## src/rtl/instr_encoder.sv

```systemverilog
// Packs decoded RV32 instruction fields into raw words and streams them out
// with sequential word addresses; unencodable tuples are dropped and flagged.
module instr_encoder #(
    parameter int ADDR_W    = 32,
    parameter int MAX_WORDS = 1024
) (
    input  logic              clk,
    input  logic              rst,
    input  logic              start,
    input  logic [ADDR_W-1:0] addr_base,
    input  logic              in_valid,
    output logic              in_ready,
    input  logic [2:0]        fmt,
    input  logic [6:0]        opcode,
    input  logic [2:0]        funct3,
    input  logic [6:0]        funct7,
    input  logic [4:0]        rd,
    input  logic [4:0]        rs1,
    input  logic [4:0]        rs2,
    input  logic [31:0]       imm,
    output logic              out_valid,
    input  logic              out_ready,
    output logic [ADDR_W-1:0] out_addr,
    output logic [31:0]       out_instr,
    output logic              err,
    output logic [7:0]        err_count,
    output logic              halted
);

    localparam int CNT_W = $clog2(MAX_WORDS + 1);
    localparam logic [CNT_W:0]   MAX_CNT  = (CNT_W + 1)'(MAX_WORDS);
    localparam logic [CNT_W-1:0] LAST_CNT = CNT_W'(MAX_WORDS - 1);

    typedef enum logic [1:0] {IDLE, RUN, HALT} state_t;

    state_t            state;
    logic [CNT_W-1:0]  word_count;
    logic [ADDR_W-1:0] next_addr;

    logic              legal;
    logic [31:0]       packed_word;
    logic signed [31:0] simm;
    logic [CNT_W:0]    claimed;
    logic              has_budget;
    logic              accept;
    logic              xfer;
    logic              last_word;
    logic [ADDR_W-1:0] word_addr;

    assign simm = $signed(imm);

    always_comb begin
        legal       = 1'b0;
        packed_word = 32'd0;
        case (fmt)
            3'd0: begin
                legal       = 1'b1;
                packed_word = {funct7, rs2, rs1, funct3, rd, opcode};
            end
            3'd1: begin
                legal       = (simm >= -32'sd2048) && (simm <= 32'sd2047);
                packed_word = {imm[11:0], rs1, funct3, rd, opcode};
            end
            3'd2: begin
                legal       = (simm >= -32'sd2048) && (simm <= 32'sd2047);
                packed_word = {imm[11:5], rs2, rs1, funct3, imm[4:0], opcode};
            end
            3'd3: begin
                legal       = (simm >= -32'sd4096) && (simm <= 32'sd4094) && !imm[0];
                packed_word = {imm[12], imm[10:5], rs2, rs1, funct3,
                               imm[4:1], imm[11], opcode};
            end
            3'd4: begin
                legal       = (imm[11:0] == 12'd0);
                packed_word = {imm[31:12], rd, opcode};
            end
            3'd5: begin
                legal       = (simm >= -32'sd1048576) && (simm <= 32'sd1048574) && !imm[0];
                packed_word = {imm[20], imm[10:1], imm[11], imm[19:12], rd, opcode};
            end
            default: begin
                legal       = 1'b0;
                packed_word = 32'd0;
            end
        endcase
    end

    // Words already counted plus the one sitting in the output register; once
    // that reaches MAX_WORDS no further tuple is taken, so HALT never strands a word.
    assign claimed    = {1'b0, word_count} + {{CNT_W{1'b0}}, out_valid};
    assign has_budget = (claimed < MAX_CNT);
    assign in_ready   = (state == RUN) && (!out_valid || out_ready) && has_budget;
    assign accept     = in_valid && in_ready;
    assign xfer       = out_valid && out_ready;
    assign last_word  = (word_count == LAST_CNT);
    assign word_addr  = start ? addr_base : next_addr;

    always_ff @(posedge clk or posedge rst) begin
        if (rst) begin
            state      <= IDLE;
            word_count <= '0;
            next_addr  <= '0;
            out_valid  <= 1'b0;
            out_addr   <= '0;
            out_instr  <= 32'd0;
            err        <= 1'b0;
            err_count  <= 8'd0;
            halted     <= 1'b0;
        end else begin
            err <= accept && !legal;
            if (accept && !legal && (err_count != 8'hFF)) begin
                err_count <= err_count + 8'd1;
            end

            // A pending word keeps its address across start; only an empty or
            // draining output register picks up the new base right away.
            if (accept && legal) begin
                out_valid <= 1'b1;
                out_instr <= packed_word;
                out_addr  <= word_addr;
                next_addr <= word_addr + ADDR_W'(4);
            end else begin
                if (xfer) begin
                    out_valid <= 1'b0;
                end
                if (start && (!out_valid || xfer)) begin
                    out_addr <= addr_base;
                end else if (xfer) begin
                    out_addr <= next_addr;
                end
                if (start) begin
                    next_addr <= addr_base;
                end
            end

            if (start) begin
                state      <= RUN;
                word_count <= '0;
                halted     <= 1'b0;
            end else if (xfer && (state == RUN)) begin
                word_count <= word_count + CNT_W'(1);
                if (last_word) begin
                    state  <= HALT;
                    halted <= 1'b1;
                end
            end
        end
    end

endmodule

```

## config.mk

```make
export PLATFORM = ihp-sg13g2
export DESIGN_NAME = instr_encoder
export DESIGN_NICKNAME = d
export VERILOG_FILES = /design/src/rtl/instr_encoder.sv
export SDC_FILE = /design/constraint.sdc
export NUM_CORES = 1
export LEC_CHECK = 0
export BUFFER_PORTS_ARGS = -buffer_cell sg13g2_buf_4
export CAP_MARGIN = 20
export CORE_ASPECT_RATIO = 1.75
export CORE_MARGIN = 24
export CORE_UTILIZATION = 50
export CTS_CLUSTER_SIZE = 6
export DETAILED_ROUTE_END_ITERATION = 10
export PLACE_DENSITY = 0.82
export REMOVE_ABC_BUFFERS = 1
export SKIP_CTS_REPAIR_TIMING = 1
export SLEW_MARGIN = 5
export SYNTH_ARGS = -nofsm -noshare
export SYNTH_HDL_FRONTEND = slang
export SYNTH_SLANG_ARGS = --single-unit
```

## constraint.sdc

```tcl
create_clock -name clk -period 2.9 [get_ports clk]
set_input_delay 0.29 -clock clk [delete_from_list [all_inputs] [get_ports clk]]
set_output_delay 0.29 -clock clk [all_outputs]
set_load 0.005 [all_outputs]
```

==> metrics.txt, run 1 <==
row count=53; fraction of layout cells with a size suffix above 1=roughly a quarter; Initial Utilization=51.1%; CTS tree=built; number of buffers added on ports=179; Synth Area per Inst=about 16 µm²; routability cong.=0.632; MaxCap Viol Count=0; CP Data Required Time=approximately 3.1 ns; drt initial violations=between 400 and 500; fillers=1122; Overflow after GRT=0; Layout Cells excl Fill=a little under 1000; Die W=165 µm; final critical-path share of the clock period=between 60% and 70%; Peak VDD IR=around 6.4 mV; die area=between 40000 and 50000 µm²; Netlist cell types=35; final-report setup violation count=0; Pre-antenna DRT Iters=5; CTS Sinks=between 100 and 150; Clock Latency Late Sink=0.37 ns; CTS clk-pin slew, worst paths=around 0.020 ns; final hold violations=0; Peak Freq=between 500 and 600 MHz; result of the run=complete, but fails checks; antenna violations before repair=0; CP startpoint kind=flop; number of global-route vias before repair=just over 6000; Ports=180; data arrival time at the worst-slack endpoint=~2.2 ns; Placeable Area=approximately 23000 µm²; CP endpoint kind=flop; total track usage=a little under a tenth; TritonCTS buffer count=49; Post-DRT Antenna Nets=0; post-DP HPWL=23.1 mm; WL/cell=between 20 and 30 µm; NumNets Final=roughly 1100; max-slew violations=0; sequential area share after synthesis=about half; critical path class=flop to flop; max-fanout violation count=1; Slew headroom=87.0%; Yosys warning count=1; antenna diode count=0; Synth Flop Type=dfrbpq_1; Critical-path top delay cell=buf_1; P_leak=a little under 600 nW; die height=roughly 250 µm; post-route cell area=roughly 16000 µm²; WHS=0.0887 ns; CP Max Fanout=8; placed cells=just over 900; Synth Cell Area=approximately 12000 µm²; failing checks=fanout limit; Avg Vias per Cell=just over 6; Hold Path Class=primary input to flop; Setup TNS=0 ns; DR vias=between 6000 and 7000; H-Tree Depth=5; # Taps=0; CTS Buffer Depth=3; drt drc=0; Total Wirelength=28.5 mm; Area Overhead vs Synth=34.9%; Synth Register Bits=about 120; RSZ-0062 raised after global routing=no; root buffer cell=buf_8; Critical path buffers and inverters=3; pin count of the biggest net entering global routing=17; Worst-Margin Slew=around 0.33 ns; crit-path most repeated cell=buf_1; Post-Route Skew=approximately 0.0073 ns; crit-path max cell delay=between 0.2 and 0.3 ns; Cells after Synth=728; pwr dens=346 nW/µm²; critical-path cell list=nor2b_1 -> nand3b_1 -> a21oi_1 -> nand2_1 -> a21oi_2 -> buf_1 -> buf_1 -> buf_1 -> nand3_1 -> o21ai_1; final worst path period need=1.94 ns; Top delay family on crit path=buffers and inverters; dpl cell area=~15000 µm²; global-route wire length before repair=about 43 mm
-- cell usage after synthesis, drive strengths merged, types with 3 or more instances --
| library cell | n | area, µm² |
|---|---|---|
| buf | 47 | 495 |
| a221oi | 9 | 131 |
| xor2 | 11 | 160 |
| nand3 | 32 | 290 |
| xnor2 | 46 | 668 |
| nor3 | 8 | 79.8 |
| mux2 | 35 | 635 |
| or4 | 5 | 72.6 |
| nand3b | 3 | 38.1 |
| inv | 56 | 334 |
| nor2 | 36 | 265 |
| o21ai | 48 | 435 |
| nor2b | 8 | 72.6 |
| a22oi | 48 | 521 |
| nor4 | 9 | 98.0 |
| and2 | 12 | 109 |
| and3 | 6 | 76.2 |
| nand2b | 7 | 63.5 |
| a21o | 3 | 38.1 |
| a21oi | 51 | 479 |
| nand2 | 100 | 729 |
| nand4 | 25 | 272 |
| dfrbpq | 119 | 5830 |
-- cell families after synthesis --
family / synth area share (%)
XOR/XNOR: 6.93
flip-flops: 48.8
AND/OR/NAND/NOR: 18.6
buffers and inverters: 6.94
AO/OA/AOI/OAI: 13.4
multiplexers: 5.32
-- worst paths after layout --
path / start / to / slack (ns) / depth (start not counted)
setup / recovery: state[0] / out_instr[3] / 0.96 / 10
hold / removal: opcode[5] / out_instr[5] / 0.09 / 3
setup reg to reg: state[0] / out_instr[3] / 0.96 / 10
hold reg to reg: out_instr[8] / out_instr[8] / 0.28 / 2
max in group asynchronous: rst / out_instr[31] / 1.79 / 6
min in group asynchronous: rst / out_instr[27] / 0.21 / 2
-- power by group --
group	switching (mW)	total, mW	internal, mW
Sequential	0.105	2.61	2.50
Clock	0.634	2.27	1.64
Combinational	0.297	0.691	0.394
-- sequential cells by signal, summed over array words and instances, names as in the netlist, 8 cells and up --
signal	cells
next_addr	32
out_addr	32
out_instr	32
word_count	11
err_count	8
-- worst reg2reg max path, stage by stage, from the launching register on --
cell      delay, ns
dfrbpq_1       0.18
nor2b_1        0.14
nand3b_1       0.11
a21oi_1        0.17
nand2_1        0.18
a21oi_2        0.23
buf_1          0.25
buf_1          0.21
buf_1          0.19
nand3_1        0.11
o21ai_1        0.05
-- placed cells by master (no fill, tap or decap), drive strengths merged --
master | netlist | final
or4 | 5 | 5
a21o | 3 | 3
nand2b | 7 | 7
nor4 | 9 | 9
nor2 | 36 | 36
nand3 | 32 | 32
inv | 56 | 65
and2 | 12 | 12
a22oi | 48 | 48
and3 | 6 | 6
a21oi | 51 | 51
a221oi | 9 | 9
xnor2 | 46 | 46
buf | 47 | 298
nor3 | 8 | 8
or3 | 2 | 2
nand4 | 25 | 25
mux2 | 35 | 35
nor2b | 8 | 8
dfrbpq | 119 | 119
nand2 | 100 | 100
xor2 | 11 | 11
o21ai | 48 | 48
and4 | 2 | 2
nand3b | 3 | 3
-- final cells by class --
class,instances,area [µm²],area share [%]
clock buffer,49,1500,9.33
clock inverter,9,49.0,0.304
multi-input combinational,506,5290,32.8
timing repair buffer,249,3110,19.3
sequential,119,5830,36.2
inverter,56,334,2.07
-- metrics by stage --
stage	total power [mW]	utilization, %	setup WS, ns
2_1_floorplan	2.86	-	0.363
3_3_place_gp	3.30	62.3	0.783
3_5_place_dp	3.32	62.3	0.719
4_1_cts	5.61	69.0	0.945
5_1_grt	5.77	69.0	0.749
6_report	5.57	69.0	0.961
-- metal layers --
metal / up-vias / routed length (µm) / global-route usage (%)
Metal1: 3143 / - / -
Metal2: 2762 / 14500 / 23.3
Metal3: 205 / 12700 / 14.2
Metal4: 0 / 1370 / 0.442
Metal5: - / 0 / 0
Note: power is estimated with default switching activity, not from simulation.
==> run 2, diff against run 1 <==
Settings changed: ABC_AREA set to 1.
Clock period 2.9 ns to 1.82 ns, I/O delays scaled along.
==> metrics.txt, run 2 <==
Clock Latency Late Sink=0.36 ns (was 0.37 ns); # Taps=0 (unchanged); Worst-Margin Slew=0.358 ns (was 0.325 ns); R2R setup slack=0.11 ns (was 0.96 ns); Synth Register Bits=119 (unchanged); result of the run=complete, but fails checks (unchanged); most frequent cells in the layout=183 x buf_4, 119 x dfrbpq_1, 97 x inv_1 (was 179 x buf_4, 119 x dfrbpq_1, 99 x nand2_1); Hold Path Class=primary input to flop (unchanged); post-synth top area share=49.3% (was 48.8%); Pre-antenna DRT Iters=5 (unchanged); CP startpoint kind=flop (unchanged); routability cong.=0.595 (was 0.632); drt drc=0 (unchanged); Cells after Synth=793 (was 728); Post-DRT Antenna Nets=0 (unchanged); Post-Place Setup Slack=-0.0958 ns (was 0.719 ns); Yosys warning count=1 (unchanged); hold depth=3 (unchanged); H-Tree Depth=5 (unchanged); final-report setup violation count=0 (unchanged); CTS Sinks=119 (unchanged); fillers=1110 (was 1122); final worst path period need=1.71 ns (was 1.94 ns); Ports=180 (unchanged); Die W=164 µm (was 165 µm); FF+latch area=5830 µm² (unchanged); drt initial violations=465 (was 484); final critical-path share of the clock period=93.8% (was 66.9%); pin count of the biggest net entering global routing=17 (unchanged); NumNets Final=1194 (was 1085); data arrival time at the worst-slack endpoint=1.95 ns (was 2.17 ns); commonest non-fill, non-tap cell in the layout=buf_4 (unchanged); min-delay src=addr_base[26] (was opcode[5]); post-DP HPWL=23.9 mm (was 23.1 mm); Synth Cell Area=11800 µm² (was 11900 µm²); global-route wire length before repair=44.0 mm (was 43.2 mm); Hold Path End=out_addr[26] (was out_instr[5]); CP Max Fanout=8 (unchanged); Total Wirelength=29.6 mm (was 28.5 mm); max-fanout violation count=1 (unchanged); number of buffers added on ports=179 (unchanged); number of global-route vias before repair=6389 (was 6177); Synth Area per Inst=14.9 µm² (was 16.4 µm²); critical path class=flop to flop (unchanged); Synth Flop Type=dfrbpq_1 (unchanged); final hold violations=0 (unchanged); commonest cells in the synthesized netlist=119 x dfrbpq_1, 89 x inv_1, 89 x nand2_1 (was 119 x dfrbpq_1, 99 x nand2_1, 55 x inv_1); Final WS setup=0.113 ns (was 0.961 ns); Initial Utilization=50.8% (was 51.1%); WL/cell=27.0 µm (was 28.9 µm); root buffer cell=buf_8 (unchanged); R2R Path End=out_addr[3] (was out_instr[3]); Placeable Area=23300 µm² (was 23400 µm²); Netlist cell types=36 (was 35); top-count cell post-synth=dfrbpq_1 (unchanged); fraction of layout cells with a size suffix above 1=27.9% (was 24.0%); Post-Route Skew=0.00953 ns (was 0.00729 ns); pwr dens=552 nW/µm² (was 346 nW/µm²); top flop regs=next_addr (32), out_addr (32), out_instr (32) (unchanged); Synth area leaders=dfrbpq_1 49%, o21ai_1 6.6%, nand2_1 5.5% (was dfrbpq_1 49%, nand2_1 6.0%, xnor2_1 5.6%); CTS clk-pin slew, worst paths=0.02 ns (about the same); row count=53 (unchanged); CP Data Required Time=2.06 ns (was 3.13 ns); R2R depth=12 (was 10); max-slew violations=0 (unchanged); P_leak=557 nW (was 586 nW); Peak Freq=586 MHz (was 516 MHz); die area=41300 µm² (was 41600 µm²); post-synth top area cell=dfrbpq_1 (unchanged); failing checks=fanout limit (unchanged); die height=251 µm (was 252 µm); Area Overhead vs Synth=40.0% (was 34.9%); R2R Path Start=word_count[0] (was state[0]); antenna diode count=0 (unchanged); MaxCap Viol Count=0 (unchanged); Avg Vias per Cell=5.86 (was 6.18); CTS tree=built (unchanged); Slew headroom=85.7% (was 87.0%); total track usage=9.57% (was 9.28%); Overflow after GRT=0 (unchanged); Peak VDD IR=9.35 mV (was 6.37 mV); CP endpoint kind=flop (unchanged); sequential area share after synthesis=49.3% (was 48.8%); antenna violations before repair=0 (unchanged); DR vias=6431 (was 6110); final core occ=71.1% (was 69.0%); multi-input gate area in the final layout=5090 µm² (was 5290 µm²); CTS Buffer Depth=3 (unchanged); TritonCTS buffer count=49 (unchanged)
==> run 2: worst max-delay path by stage <==
| stage | from | to | slack, ns | cells past startpoint |
|---|---|---|---|---|
| detailed placement | imm[12] | out_instr[25] | -0.1 | 21 |
| CTS | word_count[0] | out_instr[25] | -0.06 | 13 |
| floorplan | fmt[2] | out_addr[10] | -1.15 | 12 |
| global route | word_count[0] | out_instr[26] | -0.03 | 13 |
| global placement | start | next_addr[29] | 0.01 | 13 |
| finish | word_count[0] | out_addr[3] | 0.11 | 12 |
==> run 2: power by group <==
group / switching [mW] / total, mW / internal [mW]
clock network: 1.02 / 3.63 / 2.61
logic: 0.579 / 1.29 / 0.711
registers: 0.163 / 4.20 / 4.04
==> run 2: through the flow <==
stage	power (mW)	instance area (µm²)	cells	hold WS [ns]	setup TNS, ns
after detailed placement	5.51	14800	1028	0.285	-0.374
after global routing	9.45	16500	1097	0.0104	-0.0797
after global placement	5.48	14800	1027	0.277	0
after floorplan	4.68	11400	754	0.235	-127.06
final	9.13	16500	1097	0.0184	0
after CTS	9.15	16300	1086	-0.0248	-0.213
==> run 2: kinds of logic after synthesis <==
kind of cell / count (synthesis) / synth area share [%]
buffers and inverters: 133 / 7.85
muxes: 1 / 0.154
DFF: 119 / 49.3
AOI/OAI and AO/OA: 187 / 15.5
and+or+nand+nor: 330 / 24.3
xor gates and xnor gates: 23 / 2.82
==> run 2: worst max-delay path, stage by stage, from the launching register on <==
cell      delay (ns)
dfrbpq_1        0.19
inv_2           0.06
nor3_2          0.10
nand4_1         0.20
nor4_2          0.18
a21oi_2         0.11
and2_2          0.13
nand2_2         0.08
nand2_1         0.07
buf_1           0.16
buf_1           0.13
o21ai_1         0.13
o21ai_1         0.07
==> run 2: area by class of cell <==
type	instances	share of cell area [%]
timing repair buffer	285	21.4
clock buffer	49	9.09
sequential	119	35.2
inverter	94	3.25
multi-input combinational	541	30.8
clock inverter	9	0.296
==> run 2: layer usage <==
| layer | vias up | GRT usage, % | wire [µm] |
|---|---|---|---|
| Metal4 | 2 | 0.395 | 1620 |
| Metal2 | 2860 | 25.1 | 15600 |
| Metal5 | - | 0 | 2 |
| Metal3 | 247 | 14.0 | 12400 |
| Metal1 | 3322 | - | - |
==> run 3, diff against run 2 <==
Settings changed: REMOVE_ABC_BUFFERS 1 to not set.
==> metrics.txt, run 3 (synthesis gave the netlist of run 2 again) <==
Overflow after GRT=0 (unchanged); Area Overhead vs Synth=40.8% (was 40.0%); Post-DRT Antenna Nets=0 (unchanged); drt drc=0 (unchanged); R2R Path Start=word_count[0] (unchanged); TritonCTS buffer count=49 (unchanged); result of the run=complete, but fails checks (unchanged); H-Tree Depth=5 (unchanged); Worst-Margin Slew=0.315 ns (was 0.358 ns); Initial Utilization=50.8% (unchanged); CP startpoint kind=primary input (was flop); CP Data Required Time=2.06 ns (about the same); critical path class=primary input to flop (was flop to flop); antenna violations before repair=0 (unchanged); pin count of the biggest net entering global routing=17 (unchanged); WL/cell=26.9 µm (was 27.0 µm); drt initial violations=437 (was 465); CTS clk-pin slew, worst paths=0.02 ns (about the same); routability cong.=0.594 (was 0.595); CTS tree=built (unchanged); final critical-path share of the clock period=94.9% (was 93.8%); dpl cell area=14800 µm² (about the same); RSZ-0062 raised after global routing=no; final worst path period need=1.73 ns (was 1.71 ns); final hold violations=0 (unchanged); Hold Path Class=primary input to flop (unchanged); Avg Vias per Cell=5.85 (was 5.86); Pre-antenna DRT Iters=5 (unchanged); post-DP HPWL=23.5 mm (was 23.9 mm); CP endpoint kind=flop (unchanged); post-route cell area=16600 µm² (was 16500 µm²); hold depth=3 (unchanged); top flop regs=next_addr (32), out_addr (32), out_instr (32) (unchanged); global-route wire length before repair=43.9 mm (was 44.0 mm); Hold Path End=out_addr[11] (was out_addr[26]); die height=251 µm (unchanged); max-slew violations=0 (unchanged); Total Wirelength=29.7 mm (was 29.6 mm); CP Max Fanout=4 (was 8); Post-Route Skew=0.00970 ns (was 0.00953 ns); failing checks=fanout limit (unchanged); number of global-route vias before repair=6384 (was 6389); antenna diode count=0 (unchanged); R2R Path End=out_addr[28] (was out_addr[3]); Placeable Area=23300 µm² (unchanged); P_leak=564 nW (was 557 nW); max-fanout violation count=1 (unchanged); min-delay src=addr_base[11] (was addr_base[26]); root buffer cell=buf_8 (unchanged); number of buffers added on ports=179 (unchanged); fraction of layout cells with a size suffix above 1=28.2% (was 27.9%); R2R setup slack=0.13 ns (was 0.11 ns); data arrival time at the worst-slack endpoint=1.97 ns (was 1.95 ns); total track usage=9.58% (was 9.57%); Peak VDD IR=17.1 mV (was 9.35 mV); pwr dens=549 nW/µm² (was 552 nW/µm²); CTS Sinks=119 (unchanged); Setup TNS=0 ns (unchanged); Die W=164 µm (unchanged); final total power=9.14 mW (was 9.13 mW); DR vias=6447 (was 6431); NumNets Final=1199 (was 1194); R2R depth=12 (unchanged); CTS Buffer Depth=3 (unchanged); Ports=180 (unchanged); Slew headroom=87.4% (was 85.7%); die area=41300 µm² (unchanged); MaxCap Viol Count=0 (unchanged); commonest non-fill, non-tap cell in the layout=buf_4 (unchanged); fillers=1051 (was 1110); Clock Latency Late Sink=0.37 ns (was 0.36 ns); final-report setup violation count=0 (unchanged); Peak Freq=579 MHz (was 586 MHz); # Taps=0 (unchanged); most frequent cells in the layout=182 x buf_4, 119 x dfrbpq_1, 97 x inv_1 (was 183 x buf_4, 119 x dfrbpq_1, 97 x inv_1); Post-Syn Nets=approximately 900; row count=53 (unchanged)
[run 3: cell types whose count changed in the layout (fill, tap and decap cells not counted)]
cell,before,now
buf_4,183,182
buf_2,13,15
buf_8,35,38
nand2_2,18,19
nand2_1,88,87
dlygate4sd3_1,9,10
[run 3: how the worst max path moves through the flow]
| stage | slack [ns] | end | cells past startpoint | from |
|---|---|---|---|---|
| after CTS | -0.02 | out_addr[18] | 12 | word_count[0] |
| after detailed placement | -0.06 | out_addr[11] | 18 | imm[12] |
| after global routing | 0.01 | out_addr[30] | 12 | word_count[0] |
| final | 0.09 | next_addr[31] | 14 | addr_base[2] |
| after floorplan | 0.29 | next_addr[21] | 18 | imm[11] |
| after global placement | 0.01 | out_instr[24] | 20 | imm[12] |
[run 3: routing by layer]
| layer | vias to the layer above | routed length (µm) | global-route usage [%] |
|---|---|---|---|
| Metal1 | 3342 | - | - |
| Metal2 | 2892 | 15200 | 24.3 |
| Metal3 | 211 | 13000 | 14.6 |
| Metal4 | 2 | 1520 | 0.537 |
| Metal5 | - | 16 | 0 |
[run 3: power by group]
part | switching [mW] | internal, mW | total, mW
clock network | 1.02 | 2.61 | 3.64
registers | 0.170 | 4.04 | 4.21
logic | 0.572 | 0.718 | 1.29
[run 3: area by class of cell]
type	instances	area, µm²	share of cell area (%)
Clock buffer	49	1500	9.04
Timing Repair Buffer	290	3630	21.8
Inverter	94	537	3.23
Sequential cell	119	5830	35.0
Multi-Input combinational cell	541	5090	30.6
Clock inverter	9	49.0	0.294
[run 3: per-stage QoR]
step / cells / hold slack (ns) / util, % / setup WS [ns]
finish: 1102 / 0.0170 / 71.5 / 0.0937
global route: 1102 / 0.00158 / 71.5 / 0.0117
CTS: 1087 / -0.0293 / 70.4 / -0.0197
detailed placement: 1029 / 0.285 / 63.8 / -0.0588
global placement: 1029 / 0.277 / 63.8 / 0.0101
floorplan: 793 / 0.263 / - / 0.290
[run 3: critical path, stage by stage]
cell           delay (ns)
dlygate4sd3_1        0.36
buf_4                0.09
inv_1                0.04
nand2_1              0.03
o21ai_1              0.10
nor2_1               0.08
inv_1                0.07
nor2_1               0.10
nand3_1              0.14
inv_1                0.09
nand4_1              0.21
nor3_2               0.21
nand3_1              0.15
xnor2_1              0.12
